<file path="src/rtl/ram_arbiter_if.sv">
// Bus bundle between the two RAM requesters, the arbiter and the RAM ports.
interface ram_arbiter_if #(
    parameter int unsigned ADDR_W = 16,
    parameter int unsigned DATA_W = 16
);
    // Processor datapath side
    logic              cpu_req;
    logic              cpu_we;
    logic [ADDR_W-1:0] cpu_addr;
    logic [DATA_W-1:0] cpu_wdata;
    logic              cpu_gnt;
    logic              cpu_stall;
    logic [DATA_W-1:0] cpu_rdata;
    logic              cpu_valid;
    // Loader / debug side
    logic              ldr_req;
    logic              ldr_we;
    logic [ADDR_W-1:0] ldr_addr;
    logic [DATA_W-1:0] ldr_wdata;
    logic              ldr_gnt;
    logic [DATA_W-1:0] ldr_rdata;
    logic              ldr_valid;
    // RAM side
    logic              ram_we;
    logic [ADDR_W-1:0] ram_addr;
    logic [DATA_W-1:0] ram_wdata;
    logic [DATA_W-1:0] ram_rdata;

    // Arbiter view
    modport slave (
        input  cpu_req, cpu_we, cpu_addr, cpu_wdata,
        output cpu_gnt, cpu_stall, cpu_rdata, cpu_valid,
        input  ldr_req, ldr_we, ldr_addr, ldr_wdata,
        output ldr_gnt, ldr_rdata, ldr_valid,
        output ram_we, ram_addr, ram_wdata,
        input  ram_rdata
    );

    // Requesters-plus-RAM view
    modport master (
        output cpu_req, cpu_we, cpu_addr, cpu_wdata,
        input  cpu_gnt, cpu_stall, cpu_rdata, cpu_valid,
        output ldr_req, ldr_we, ldr_addr, ldr_wdata,
        input  ldr_gnt, ldr_rdata, ldr_valid,
        input  ram_we, ram_addr, ram_wdata,
        output ram_rdata
    );
endinterface

</file>
<file path="src/rtl/ram_arbiter.sv">
// Single-port RAM arbiter between the processor and the loader/debug port.
// Single-cycle grant, burst hold with a bounded streak under contention.
module ram_arbiter #(
    parameter int unsigned ADDR_W   = 16,
    parameter int unsigned DATA_W   = 16,
    parameter int unsigned MAX_HOLD = 4
) (
    input logic         clk,
    input logic         reset,
    ram_arbiter_if.slave bus
);
    localparam int unsigned CW = $clog2(MAX_HOLD + 1);
    localparam logic [CW-1:0] HoldMax = CW'(MAX_HOLD);
    localparam logic [CW-1:0] HoldOne = CW'(1);

    typedef enum logic [1:0] {
        OwnNone = 2'd0,
        OwnCpu  = 2'd1,
        OwnLdr  = 2'd2
    } owner_t;

    owner_t            owner_q;
    logic [CW-1:0]     hold_cnt_q;
    logic              cpu_valid_q;
    logic              ldr_valid_q;
    logic [DATA_W-1:0] cpu_rdata_q;
    logic [DATA_W-1:0] ldr_rdata_q;
    logic              gnt_cpu;
    logic              gnt_ldr;

    // Grant selection: owner keeps the RAM until its streak expires under contention
    always_comb begin
        gnt_cpu = 1'b0;
        gnt_ldr = 1'b0;
        if (owner_q == OwnCpu && bus.cpu_req && (hold_cnt_q < HoldMax || !bus.ldr_req)) begin
            gnt_cpu = 1'b1;
        end else if (owner_q == OwnLdr && bus.ldr_req &&
                     (hold_cnt_q < HoldMax || !bus.cpu_req)) begin
            gnt_ldr = 1'b1;
        end else if (bus.cpu_req && bus.ldr_req) begin
            // Hand over to the non-owner; with no owner the processor wins
            if (owner_q == OwnCpu) gnt_ldr = 1'b1;
            else                   gnt_cpu = 1'b1;
        end else if (bus.cpu_req) begin
            gnt_cpu = 1'b1;
        end else if (bus.ldr_req) begin
            gnt_ldr = 1'b1;
        end
    end

    // Ownership, streak counter and registered read returns
    always_ff @(posedge clk) begin
        if (reset) begin
            owner_q     <= OwnNone;
            hold_cnt_q  <= '0;
            cpu_valid_q <= 1'b0;
            ldr_valid_q <= 1'b0;
            cpu_rdata_q <= '0;
            ldr_rdata_q <= '0;
        end else begin
            if (gnt_cpu) begin
                if (owner_q == OwnCpu) begin
                    if (hold_cnt_q != HoldMax) hold_cnt_q <= hold_cnt_q + HoldOne;
                end else begin
                    owner_q    <= OwnCpu;
                    hold_cnt_q <= HoldOne;
                end
            end else if (gnt_ldr) begin
                if (owner_q == OwnLdr) begin
                    if (hold_cnt_q != HoldMax) hold_cnt_q <= hold_cnt_q + HoldOne;
                end else begin
                    owner_q    <= OwnLdr;
                    hold_cnt_q <= HoldOne;
                end
            end else begin
                hold_cnt_q <= '0;
            end

            cpu_valid_q <= gnt_cpu & ~bus.cpu_we;
            ldr_valid_q <= gnt_ldr & ~bus.ldr_we;
            if (gnt_cpu && !bus.cpu_we) cpu_rdata_q <= bus.ram_rdata;
            if (gnt_ldr && !bus.ldr_we) ldr_rdata_q <= bus.ram_rdata;
        end
    end

    assign bus.cpu_gnt   = gnt_cpu;
    assign bus.ldr_gnt   = gnt_ldr;
    assign bus.cpu_stall = bus.cpu_req & ~gnt_cpu;

    // A result already in flight when reset rises is suppressed, not delivered
    assign bus.cpu_valid = cpu_valid_q & ~reset;
    assign bus.ldr_valid = ldr_valid_q & ~reset;
    assign bus.cpu_rdata = reset ? '0 : cpu_rdata_q;
    assign bus.ldr_rdata = reset ? '0 : ldr_rdata_q;

    // RAM drive: processor is the default address source when idle
    assign bus.ram_addr  = gnt_ldr ? bus.ldr_addr  : bus.cpu_addr;
    assign bus.ram_wdata = gnt_ldr ? bus.ldr_wdata : bus.cpu_wdata;
    assign bus.ram_we    = ~reset & ((gnt_cpu & bus.cpu_we) | (gnt_ldr & bus.ldr_we));
endmodule

</file>
<file path="src/flat_wrapper.sv">
// flat-port wrapper written by rule: the top's interface ports become plain ports
module ram_arbiter_flat 
#(
    parameter int unsigned ADDR_W   = 16,
    parameter int unsigned DATA_W   = 16,
    parameter int unsigned MAX_HOLD = 4
)
  (clk, reset, bus_cpu_req, bus_cpu_we, bus_cpu_addr, bus_cpu_wdata, bus_cpu_gnt, bus_cpu_stall, bus_cpu_rdata, bus_cpu_valid, bus_ldr_req, bus_ldr_we, bus_ldr_addr, bus_ldr_wdata, bus_ldr_gnt, bus_ldr_rdata, bus_ldr_valid, bus_ram_we, bus_ram_addr, bus_ram_wdata, bus_ram_rdata);
  ram_arbiter_if #(.ADDR_W(ADDR_W), .DATA_W(DATA_W)) bus_i ();
  input logic clk;
  input logic reset;
  input wire logic [$bits(bus_i.cpu_req)-1:0] bus_cpu_req;
  input wire logic [$bits(bus_i.cpu_we)-1:0] bus_cpu_we;
  input wire logic [$bits(bus_i.cpu_addr)-1:0] bus_cpu_addr;
  input wire logic [$bits(bus_i.cpu_wdata)-1:0] bus_cpu_wdata;
  output wire logic [$bits(bus_i.cpu_gnt)-1:0] bus_cpu_gnt;
  output wire logic [$bits(bus_i.cpu_stall)-1:0] bus_cpu_stall;
  output wire logic [$bits(bus_i.cpu_rdata)-1:0] bus_cpu_rdata;
  output wire logic [$bits(bus_i.cpu_valid)-1:0] bus_cpu_valid;
  input wire logic [$bits(bus_i.ldr_req)-1:0] bus_ldr_req;
  input wire logic [$bits(bus_i.ldr_we)-1:0] bus_ldr_we;
  input wire logic [$bits(bus_i.ldr_addr)-1:0] bus_ldr_addr;
  input wire logic [$bits(bus_i.ldr_wdata)-1:0] bus_ldr_wdata;
  output wire logic [$bits(bus_i.ldr_gnt)-1:0] bus_ldr_gnt;
  output wire logic [$bits(bus_i.ldr_rdata)-1:0] bus_ldr_rdata;
  output wire logic [$bits(bus_i.ldr_valid)-1:0] bus_ldr_valid;
  output wire logic [$bits(bus_i.ram_we)-1:0] bus_ram_we;
  output wire logic [$bits(bus_i.ram_addr)-1:0] bus_ram_addr;
  output wire logic [$bits(bus_i.ram_wdata)-1:0] bus_ram_wdata;
  input wire logic [$bits(bus_i.ram_rdata)-1:0] bus_ram_rdata;
  assign bus_i.cpu_req = bus_cpu_req;
  assign bus_i.cpu_we = bus_cpu_we;
  assign bus_i.cpu_addr = bus_cpu_addr;
  assign bus_i.cpu_wdata = bus_cpu_wdata;
  assign bus_cpu_gnt = bus_i.cpu_gnt;
  assign bus_cpu_stall = bus_i.cpu_stall;
  assign bus_cpu_rdata = bus_i.cpu_rdata;
  assign bus_cpu_valid = bus_i.cpu_valid;
  assign bus_i.ldr_req = bus_ldr_req;
  assign bus_i.ldr_we = bus_ldr_we;
  assign bus_i.ldr_addr = bus_ldr_addr;
  assign bus_i.ldr_wdata = bus_ldr_wdata;
  assign bus_ldr_gnt = bus_i.ldr_gnt;
  assign bus_ldr_rdata = bus_i.ldr_rdata;
  assign bus_ldr_valid = bus_i.ldr_valid;
  assign bus_ram_we = bus_i.ram_we;
  assign bus_ram_addr = bus_i.ram_addr;
  assign bus_ram_wdata = bus_i.ram_wdata;
  assign bus_i.ram_rdata = bus_ram_rdata;
  ram_arbiter #(.ADDR_W(ADDR_W), .DATA_W(DATA_W), .MAX_HOLD(MAX_HOLD)) u_core (.clk(clk), .reset(reset), .bus(bus_i));
endmodule
</file>
<file path="config.mk">
export PLATFORM = asap7
export DESIGN_NAME = ram_arbiter_flat
export DESIGN_NICKNAME = d
export VERILOG_FILES = /design/src/rtl/ram_arbiter_if.sv /design/src/rtl/ram_arbiter.sv /design/src/flat_wrapper.sv
export SDC_FILE = /design/constraint.sdc
export NUM_CORES = 1
export LEC_CHECK = 0
export ABC_AREA = 1
export BUFFER_PORTS_ARGS = -buffer_cell BUFx2_ASAP7_75t_R
export CAP_MARGIN = 40
export CORE_MARGIN = 1
export CORE_UTILIZATION = 53
export CORNER = BC
export DETAILED_ROUTE_END_ITERATION = 10
export GPL_ROUTABILITY_DRIVEN = 0
export HOLD_SLACK_MARGIN = 8.0
export PLACE_DENSITY_LB_ADDON = 0.08
export SYNTH_ARGS = -nofsm -noshare
export SYNTH_HDL_FRONTEND = slang
export SYNTH_SLANG_ARGS = --single-unit
</file>
<file path="constraint.sdc">
# times in ps, capacitances in fF
create_clock -name clk -period 430 [get_ports clk]
set_input_delay 43 -clock clk [delete_from_list [all_inputs] [get_ports clk]]
set_output_delay 43 -clock clk [all_outputs]
set_load 2 [all_outputs]
</file>
==> results of run 1 <==
-- state kept, by name, indices dropped and copies added (netlist names) --
register and count:
u_core.hold_cnt_q 3, u_core.cpu_valid_q 1, u_core.ldr_rdata_q 16, u_core.owner_q 2, u_core.cpu_rdata_q 16, u_core.ldr_valid_q 1
-- per-stage QoR --
| stage | instance area (um2) | utilization (%) | setup slack [ps] | cells |
|---|---|---|---|---|
| global route | 55.9 | 69.1 | 82.2 | 587 |
| floorplan | 44.3 | - | 208 | 380 |
| global placement | 55.0 | 68.0 | 136 | 578 |
| detailed placement | 55.1 | 68.2 | 132 | 579 |
| CTS | 55.9 | 69.1 | 96.4 | 587 |
| finish | 55.9 | 69.1 | 92.0 | 587 |
-- power breakdown --
part,internal (mW),leakage [nW],switching [mW]
Clock,0.0373,0.533,0.0451
Sequential,0.146,6.37,0.00600
Combinational,0.0684,24.2,0.0904
-- cells by family after synthesis --
logic type / after synthesis
AOI/OAI and AO/OA: 115
buffers and inverters: 103
xor gates and xnor gates: 2
DFF: 39
and+or+nand+nor: 121
-- routing by layer --
metal	vias up	share of wire, %	track usage, %
M7	-	0	0
M5	0	7.7	4.38
M1	1467	-	-
M3	230	44	17.5
M6	0	0	0
M2	1715	37	21.1
M4	100	11	3.53
-- worst max-delay path by stage --
stage,start,endpoint,slack (ps),cells past startpoint
4_1_cts,u_core.owner_q[0],bus_ram_we,96,9
5_1_grt,u_core.owner_q[0],bus_ram_we,82,9
3_3_place_gp,bus_cpu_req,bus_ram_we,136,9
2_1_floorplan,u_core.owner_q[0],bus_ram_addr[0],208,8
6_report,u_core.owner_q[0],bus_ram_we,92,9
3_5_place_dp,bus_cpu_req,bus_ram_we,132,9
-- cell usage after synthesis (all sizes together) --
library cell,instances,area [um2]
AND3,4,0.350
AO21,34,3.43
DFFHQN,39,11.4
BUF,29,3.18
AOI21,40,4.67
NOR2,76,6.71
NAND3,32,5.13
AND2,2,0.175
OA21,1,0.102
NAND2,7,0.671
INV,74,3.48
XOR2,2,0.321
OAI21,40,4.67
-- area by class of cell --
class                      count  area (um2)
multi-input combinational    238        26.2
tap                           66        1.92
fill                         474        24.9
sequential                    39        11.4
timing repair buffer         162        12.1
clock buffer                   8       0.744
inverter                      74        3.48
-- cells in the final DEF, fill, tap and decap left out --
cell,instances
BUFx2_ASAP7_75t_R,162
NOR2x1_ASAP7_75t_R,75
INVx1_ASAP7_75t_R,67
OAI21x1_ASAP7_75t_R,40
AOI21x1_ASAP7_75t_R,40
DFFHQNx1_ASAP7_75t_R,39
NAND3x1_ASAP7_75t_R,32
AO21x2_ASAP7_75t_R,31
NAND2x1_ASAP7_75t_R,6
AND3x1_ASAP7_75t_R,4
BUFx6f_ASAP7_75t_R,4
INVx2_ASAP7_75t_R,3
AO21x1_ASAP7_75t_R,3
BUFx3_ASAP7_75t_R,3
INVx3_ASAP7_75t_R,2
XOR2x2_ASAP7_75t_R,2
AND2x2_ASAP7_75t_R,2
INVx4_ASAP7_75t_R,1
INVx8_ASAP7_75t_R,1
NOR2x2_ASAP7_75t_R,1
NAND2x2_ASAP7_75t_R,1
OA21x2_ASAP7_75t_R,1
BUFx12_ASAP7_75t_R,1
-- worst min-delay path, stage by stage --
cell and delay, ps:
BUFx2_ASAP7_75t_R 13, NAND3x1_ASAP7_75t_R 12, AOI21x1_ASAP7_75t_R 7
==> impl_metrics.ini, run 1 <==
[run_status]
run_status = complete, no violations

[sta]
max_slew.worst_pin.slew_ps = 126
unrepaired_setup_endpoints_after_global_routing = no
min_period_over_period_pct = 78.6
hold_violation_count_in_the_final_report = 0
clock_skew_ps = 3.90
fin_worst_hold_slack_ps = 21.7
relSlewSlack_pct = 60.8
clock.fmax_mhz = 2960
finalSetupViolations = 0
finalSetupTns_ps = 0
slew_viol_final = 0
fin_crit_ps = 338

[cells_and_area]
syn_to_final_growth_pct = 26.3
num_antenna_cells = 0
fin_nets = 606
proportion_of_layout_cells_with_a_drive_suffix_above_1_pct = 41.3

[worst_hold_path]
min_path_type = in -> reg
min-delay-start = bus_ram_rdata[14]
worstHoldPathCells = 3
min_delay_worst_endpoint = u_core.cpu_rdata_q[14]

[floorplanning]
core_area_um2 = 80.8
die_h_um = 11.1
fp-row-count = 33
floorplan.initialDensity_pct = 54.7
design.die.area_um2 = 124
pin_count = 156
die_w_um = 11.1

[global_routing]
globalRouteTotalUtil_pct = 9.48
first_global_vias = 3436
maximum_number_of_pins_on_one_net_before_global_route_repair = 47
globalRoute.totalOverflow = 0
grt_first_pass_wirelength_um = 1550

[worst_setup_path]
setup.worst_path.class = reg -> out
crit-reg2reg-launch = u_core.owner_q[0]
worst_r2r_path_depth = 9
worstPathRequired_ps = 387
r2r-end = u_core.ldr_rdata_q[12]
highest_net_fanout_along_the_worst_path = 27
arrival_ps = 295
cp_common_cell = NOR2x1_ASAP7_75t_R
critical_path.slowest_cell = OAI21x1_ASAP7_75t_R
timing.critical_path.buf_inv = 4
cp-start-kind = flop
worst_path_dominant_cell_family = compound AO/OA/AOI/OAI gates
worstPathCellList = INVx2 -> NOR2x1 -> INVx3 -> NOR2x2 -> OAI21x1 -> BUFx6f -> NOR2x1 -> OA21x2 -> BUFx2
minimum_setup_slack_among_reg_to_reg_paths_ps = 161
cpPeakStageDelay_ps = 58
worstSetupEndpointType = primary output

[power_and_ir_drop]
irDropWorstVdd_uv = 1890
power.leakage_nw = 31.1
power_density_nw_per_um2 = 7040
totalPowerFinal_mw = 0.394

[yosys]
synth_fp_nets = 466
combinational_family_with_the_most_area_after_synthesis = simple AND/OR/NAND/NOR gates
synthesis.area_per_instance_um2 = 0.116
synth-compound-area-share_pct = 29.1
gate_count_post_synth = 380
yosys_warnings = 1
synth_simple_gate_area_share_pct = 29.5
synth.ff_latch_count = 39
synth.yosys.seq_area_share_pct = 25.7
synthAdderAreaFrac_pct = 0
synth_xor_xnor_area_share_pct = 0.725
post_synth_num_cell_types = 25
syn_area_um2 = 44.3

[routing]
detail_route.wirelength.m2_um = 354
route.detailed.drc = 0
route.antenna.remaining_nets = 0
dr.first_iter.drc_count = 45
route.detailed.wl_per_inst_um = 1.63
drt-pass1-iter-count = 3
routed-wl-m4_um = 106
dr_total_vias = 3512
final_wirelength_um = 956
avgViaCountPerCell = 5.98
m3_wirelength_um = 420

[clock_network]
postCtsSetupRepairBufs = 0
cts.clk_slew.worst_paths_ps = 27
clock-sinks = 39
ctsResizeCount = 0
cts_buffers = 5
tritoncts = done
h-tree-depth = 2
cts_root_buf = BUFx2_ASAP7_75t_R
clockBufferDepth = 2
worst_skew_pair_later_pin_latency_ps = 40
postCtsHoldBufs = 0

[flow_run]
cap_viol_max_count = 0

[placed_design]
place.port_buffers = 155
dp_hpwl_um = 794
No activity file was read; power rests on OpenSTA's default activity.
==> run 2: changes to the inputs <==
--- a/config.mk
+++ b/config.mk
@@ -9,7 +9,7 @@
 export BUFFER_PORTS_ARGS = -buffer_cell BUFx2_ASAP7_75t_R
 export CAP_MARGIN = 40
 export CORE_MARGIN = 1
-export CORE_UTILIZATION = 53
+export CORE_UTILIZATION = 45
 export CORNER = BC
 export DETAILED_ROUTE_END_ITERATION = 10
 export GPL_ROUTABILITY_DRIVEN = 0
==> constraint.sdc (replaced) <==
# times in ps, capacitances in fF
create_clock -name clk -period 308 [get_ports clk]
set_input_delay 30.8 -clock clk [delete_from_list [all_inputs] [get_ports clk]]
set_output_delay 30.8 -clock clk [all_outputs]
set_load 2 [all_outputs]
==> run 2 against run 1 <==
Compared with the run above: non-clock buffer count rose by 10; sequential cell count did not move; via count rose by 2.0%; largest cell class unchanged; setup slack got worse by 65 ps; sequential power rose by 40%; count of clock-buffer cells in the layout fell by 1; sequential share of layout area fell by 0.36 points; final cell count rose by 2.7%; clock skew fell by 1.4 ps; first-iteration DRC count rose by 4.4%; wire length rose by 2.8%; clock power rose by 47%.
==> impl_metrics.ini, run 2 (synthesis gave the netlist of run 1 again) <==
[sta]
max_slew.worst_pin.slew_ps = 116
unrepaired_setup_endpoints_after_global_routing = no
min_period_over_period_pct = 91.4
hold_violation_count_in_the_final_report = 0
finalSetupViolations = 0
finalSetupTns_ps = 0
slew_viol_final = 0
relSlewSlack_pct = 63.7
clock.fmax_mhz = 3550
fin_crit_ps = 281
clock_skew_ps = 2.48

[worst_setup_path]
cp_common_cell = NOR2x1_ASAP7_75t_R
cpPeakStageDelay_ps = 52
worst-path-stages = 9
worstPathCellList = INVx2 -> NOR2x1 -> INVx3 -> NOR2x2 -> OAI21x1 -> BUFx6f -> NOR2x1 -> AO21x2 -> BUFx2
timing.critical_path.buf_inv = 4
highest_net_fanout_along_the_worst_path = 26
setup.worst_path.class = reg -> out
crit-reg2reg-launch = u_core.owner_q[0]
critical_path.slowest_cell = DFFHQNx1_ASAP7_75t_R
worstSetupEndpointType = primary output
worst_path_dominant_cell_family = buffers and inverters
timing.critical_path.to = bus_ram_wdata[6]
r2r-end = u_core.ldr_rdata_q[12]
cp-start-kind = flop
worstPathRequired_ps = 277
arrival_ps = 251
crit_start = u_core.owner_q[0]
worst_r2r_path_depth = 9
minimum_setup_slack_among_reg_to_reg_paths_ps = 79

[cells_and_area]
num_antenna_cells = 0
mostFrequentLayoutCells = 162 x BUFx2_ASAP7_75t_R, 75 x NOR2x1_ASAP7_75t_R, 67 x INVx1_ASAP7_75t_R
layout_commonest_cell = BUFx2_ASAP7_75t_R
filler_cell_count = 590
fin_nets = 616
syn_to_final_growth_pct = 28.6
finalCoreUtilization_pct = 59.2
postLayoutCellArea_um2 = 56.9
proportion_of_layout_cells_with_a_drive_suffix_above_1_pct = 42.4
reg_top3 = u_core.cpu_rdata_q x16, u_core.ldr_rdata_q x16, u_core.hold_cnt_q x3

[global_routing]
globalRoute.totalOverflow = 0
globalRouteTotalUtil_pct = 8.48
maximum_number_of_pins_on_one_net_before_global_route_repair = 39
grt_first_pass_wirelength_um = 1550
first_global_vias = 3445

[worst_hold_path]
min-delay-start = bus_ram_rdata[14]
min_path_type = in -> reg

[clock_network]
worst_skew_pair_later_pin_latency_ps = 39
h-tree-depth = 2
cts_root_buf = BUFx2_ASAP7_75t_R
cts_buffers = 5
tritoncts = done
cts.clk_slew.worst_paths_ps = 29
clockBufferDepth = 2
clock-sinks = 39

[floorplanning]
die_w_um = 11.9
core_area_um2 = 96.1
design.die.area_um2 = 142
pin_count = 156
floorplan.initialDensity_pct = 46.1
fp-row-count = 36
die_h_um = 11.9

[placed_design]
placed_area_um2 = 55.6
dp_hpwl_um = 809
place.port_buffers = 155

[routing]
route.detailed.wl_per_inst_um = 1.63
drt-pass1-iter-count = 2
dr.first_iter.drc_count = 47
avgViaCountPerCell = 5.94
dr_total_vias = 3582
route.antenna.remaining_nets = 0
route.detailed.drc = 0
final_wirelength_um = 983

[power_and_ir_drop]
power.leakage_nw = 31.7
irDropWorstVdd_uv = 2380
power_density_nw_per_um2 = 9860

[flow_run]
cap_viol_max_count = 0

[run_status]
run_status = complete, no violations
-- run 2: routing by layer --
metal	wire, um	global-route usage, %	share of wire (%)
M2	349	18.2	36
M3	449	16.4	46
M4	96	2.72	9.8
M5	87	4.28	8.9
M6	0	0	0
M7	0	0	0
-- run 2: layout make-up --
cell class / instances / area, um2 / share of cell area (%)
clock buffer: 7 / 0.714 / 1.26
clock inverter: 1 / 0.0729 / 0.128
inverter: 74 / 3.48 / 6.13
multi-input combinational: 238 / 26.2 / 46.1
sequential: 39 / 11.4 / 20.0
tap: 72 / 2.10 / 3.69
timing repair buffer: 172 / 12.9 / 22.7
-- run 2: how the worst min path moves through the flow --
stage          slack (ps)                      to  depth (start not counted)
2_1_floorplan          37   u_core.ldr_rdata_q[0]                          2
4_1_cts                 9  u_core.cpu_rdata_q[15]                          3
3_5_place_dp           47   u_core.ldr_rdata_q[7]                          3
6_report                9  u_core.cpu_rdata_q[14]                          3
5_1_grt                 9   u_core.cpu_rdata_q[9]                          3
3_3_place_gp           46   u_core.cpu_rdata_q[0]                          3
-- run 2: stage by stage --
| stage | total power, mW | cells | worst slack [ps] | hold WS [ps] |
|---|---|---|---|---|
| floorplan | 0.388 | 380 | 98.6 | 37.3 |
| global placement | 0.443 | 588 | 61.8 | 46.3 |
| detailed placement | 0.446 | 589 | 58.2 | 46.7 |
| finish | 0.561 | 603 | 26.6 | 9.47 |
| global route | 0.579 | 603 | 16.7 | 8.68 |
| CTS | 0.560 | 597 | 12.1 | 9.28 |
-- run 2: worst reg2reg max path, delay by kind of cell (launching register included) --
kind / cells / stage delay [ps]
compound gates: 3 / 54
buf+inv: 4 / 84
flops: 1 / 52
simple gates: 2 / 27
-- run 2: report_power, final --
group	internal [mW]	leakage, nW	total, mW	switching (mW)
sequential	0.205	6.37	0.213	0.00842
combinational	0.0996	24.8	0.227	0.128
clock	0.0536	0.582	0.121	0.0671
-- run 2: repair_timing --
action | 4_1_cts | 5_1_grt
setup endpoints to repair | 0 | 14
hold endpoints to repair | 0 | 2
setup buffers | 0 | 4
hold buffers | 0 | 2
gates resized for setup | 0 | 0
==> run 3: changes to the inputs <==
--- a/config.mk
+++ b/config.mk
@@ -8,7 +8,7 @@
 export ABC_AREA = 1
 export BUFFER_PORTS_ARGS = -buffer_cell BUFx2_ASAP7_75t_R
 export CAP_MARGIN = 40
-export CORE_MARGIN = 1
+export CORE_MARGIN = 1.2
 export CORE_UTILIZATION = 45
 export CORNER = BC
 export DETAILED_ROUTE_END_ITERATION = 10
==> run 3 against run 2 <==
Compared with the run above: global-route usage decreased by 0.44 points; sequential cell count unchanged; clock power about the same; total power decreased by 1.0%; setup slack got worse by 4.1 ps; final cell count decreased by 1.2%; register-to-register slack improved by 7 ps; via count decreased by 1.3%; combinational power decreased by 3%; maximum frequency decreased by 1.4%; critical path type unchanged.
==> impl_metrics.ini, run 3 (synthesis gave the netlist of run 1 again) <==
[clock_network]
cts_root_buf = BUFx2_ASAP7_75t_R
tritoncts = done
h-tree-depth = 2
postCtsHoldBufs = 0
worst_skew_pair_later_pin_latency_ps = 39
clock-sinks = 39
ctsResizeCount = 0
clockBufferDepth = 2
cts.clk_slew.worst_paths_ps = 29
cts_buffers = 5
postCtsSetupRepairBufs = 0

[cells_and_area]
fin_nets = 609
layout.cells.non_filler = 596
mostFrequentLayoutCells = 162 x BUFx2_ASAP7_75t_R, 75 x NOR2x1_ASAP7_75t_R, 67 x INVx1_ASAP7_75t_R
num_antenna_cells = 0
syn_to_final_growth_pct = 27.2
seq_area_um2 = 11.4
filler_cell_count = 593
layout_commonest_cell = BUFx2_ASAP7_75t_R
reg_top3 = u_core.cpu_rdata_q x16, u_core.ldr_rdata_q x16, u_core.hold_cnt_q x3
postLayoutCellArea_um2 = 56.3
area_of_the_multi_input_gates_um2 = 26.2
proportion_of_layout_cells_with_a_drive_suffix_above_1_pct = 41.6

[worst_setup_path]
r2r-end = u_core.cpu_rdata_q[0]
minimum_setup_slack_among_reg_to_reg_paths_ps = 86
worstSetupEndpointType = primary output
setup.worst_path.class = reg -> out
cpPeakStageDelay_ps = 52
highest_net_fanout_along_the_worst_path = 27
cp_common_cell = NOR2x1_ASAP7_75t_R
crit-reg2reg-launch = u_core.owner_q[0]
cp-start-kind = flop
critical_path.slowest_cell = DFFHQNx1_ASAP7_75t_R
timing.critical_path.buf_inv = 4
worst_r2r_path_depth = 8
worst_path_dominant_cell_family = buffers and inverters
worstPathCellList = INVx2 -> NOR2x1 -> INVx3 -> NOR2x2 -> OAI21x1 -> BUFx3 -> NOR2x1 -> AO21x2 -> BUFx2
arrival_ps = 255
worstPathRequired_ps = 277

[floorplanning]
die_h_um = 12.3
core_area_um2 = 95.5
floorplan.initialDensity_pct = 46.3
design.die.area_um2 = 152
pin_count = 156
die_w_um = 12.3
fp-row-count = 36

[sta]
clock.fmax_mhz = 3500
relSlewSlack_pct = 73.1
slew_viol_final = 0
layout_setup_ws_ps = 22.5
finalSetupViolations = 0
unrepaired_setup_endpoints_after_global_routing = no
fin_crit_ps = 286
hold_violation_count_in_the_final_report = 0
finalSetupTns_ps = 0
min_period_over_period_pct = 92.7
clock_skew_ps = 2.84
max_slew.worst_pin.slew_ps = 86.0

[routing]
dr.first_iter.drc_count = 48
route.antenna.remaining_nets = 0
dr_total_vias = 3536
drt-pass1-iter-count = 4
route.detailed.wl_per_inst_um = 1.69
final_wirelength_um = 1010
route.detailed.drc = 0
avgViaCountPerCell = 5.93

[worst_hold_path]
min_delay_worst_endpoint = u_core.cpu_rdata_q[12]
min-delay-start = bus_ram_rdata[12]
min_path_type = in -> reg
worstHoldPathCells = 3

[placed_design]
dp_hpwl_um = 839
pre_cts_slack_ps = 71.6
place.port_buffers = 155
placed_cells_incl_taps = 586
placed_area_um2 = 55.3

[power_and_ir_drop]
totalPowerFinal_mw = 0.555
power_density_nw_per_um2 = 9870
power.leakage_nw = 31.2
p_int_mw = 0.353
switching_share_pct = 36.5
clock_power_share_pct = 21.8
power.share.sequential_pct = 38.3
power_frac_comb_pct = 39.9
irDropWorstVdd_uv = 2980
net_sw_power_mw = 0.203

[global_routing]
maximum_number_of_pins_on_one_net_before_global_route_repair = 55
globalRouteTotalUtil_pct = 8.04
globalRoute.totalOverflow = 0
grt_first_pass_wirelength_um = 1590
first_global_vias = 3586

[flow_run]
cap_viol_max_count = 0

[run_status]
run_status = complete, no violations
==> run 3: area by class of cell <==
type                            instances  area share [%]
Inverter                               74            6.19
Timing Repair Buffer                  165            21.9
Clock buffer                            7            1.27
Multi-Input combinational cell        238            46.6
Clock inverter                          1           0.130
Sequential cell                        39            20.2
Tap cell                               72            3.73
==> run 3: how the worst max path moves through the flow <==
stage / startpoint / endpoint / depth (start not counted)
CTS: u_core.owner_q[0] / bus_ram_wdata[4] / 9
global placement: u_core.owner_q[0] / bus_ram_addr[15] / 9
detailed placement: u_core.owner_q[0] / bus_ram_wdata[4] / 9
finish: u_core.owner_q[0] / bus_ram_wdata[4] / 9
floorplan: u_core.owner_q[0] / bus_ram_addr[0] / 8
global route: u_core.owner_q[0] / bus_ram_wdata[4] / 9
==> run 3: layer usage <==
metal / track usage (%) / vias up / wire length [um]
M7: 0 / - / 0
M6: 0 / 0 / 0
M2: 15.4 / 1748 / 328
M1: - / 1473 / -
M5: 5.05 / 0 / 113
M3: 16.6 / 197 / 496
M4: 2.27 / 118 / 68
==> run 3: power groups by stage <==
stage | clock network, mW | logic [mW] | registers [mW]
after global placement | 0 | 0.221 | 0.220
after floorplan | 0 | 0.168 | 0.220
final | 0.121 | 0.221 | 0.213
after global routing | 0.128 | 0.232 | 0.214
after detailed placement | 0 | 0.223 | 0.221
after CTS | 0.123 | 0.223 | 0.213
==> run 3: worst reg2reg max path: cells and delay by family (launching register included) <==
kind	cells	stage delay (ps)
flops	1	52
compound gates	2	49
simple gates	3	42
buf+inv	3	68
==> run 3: through the flow <==
step                      hold WS [ps]  util, %
final                             9.55     58.9
after global routing              8.11     58.9
after CTS                         8.53     58.8
after detailed placement          46.6     57.9
after global placement            46.2     57.9
after floorplan                   37.3        -
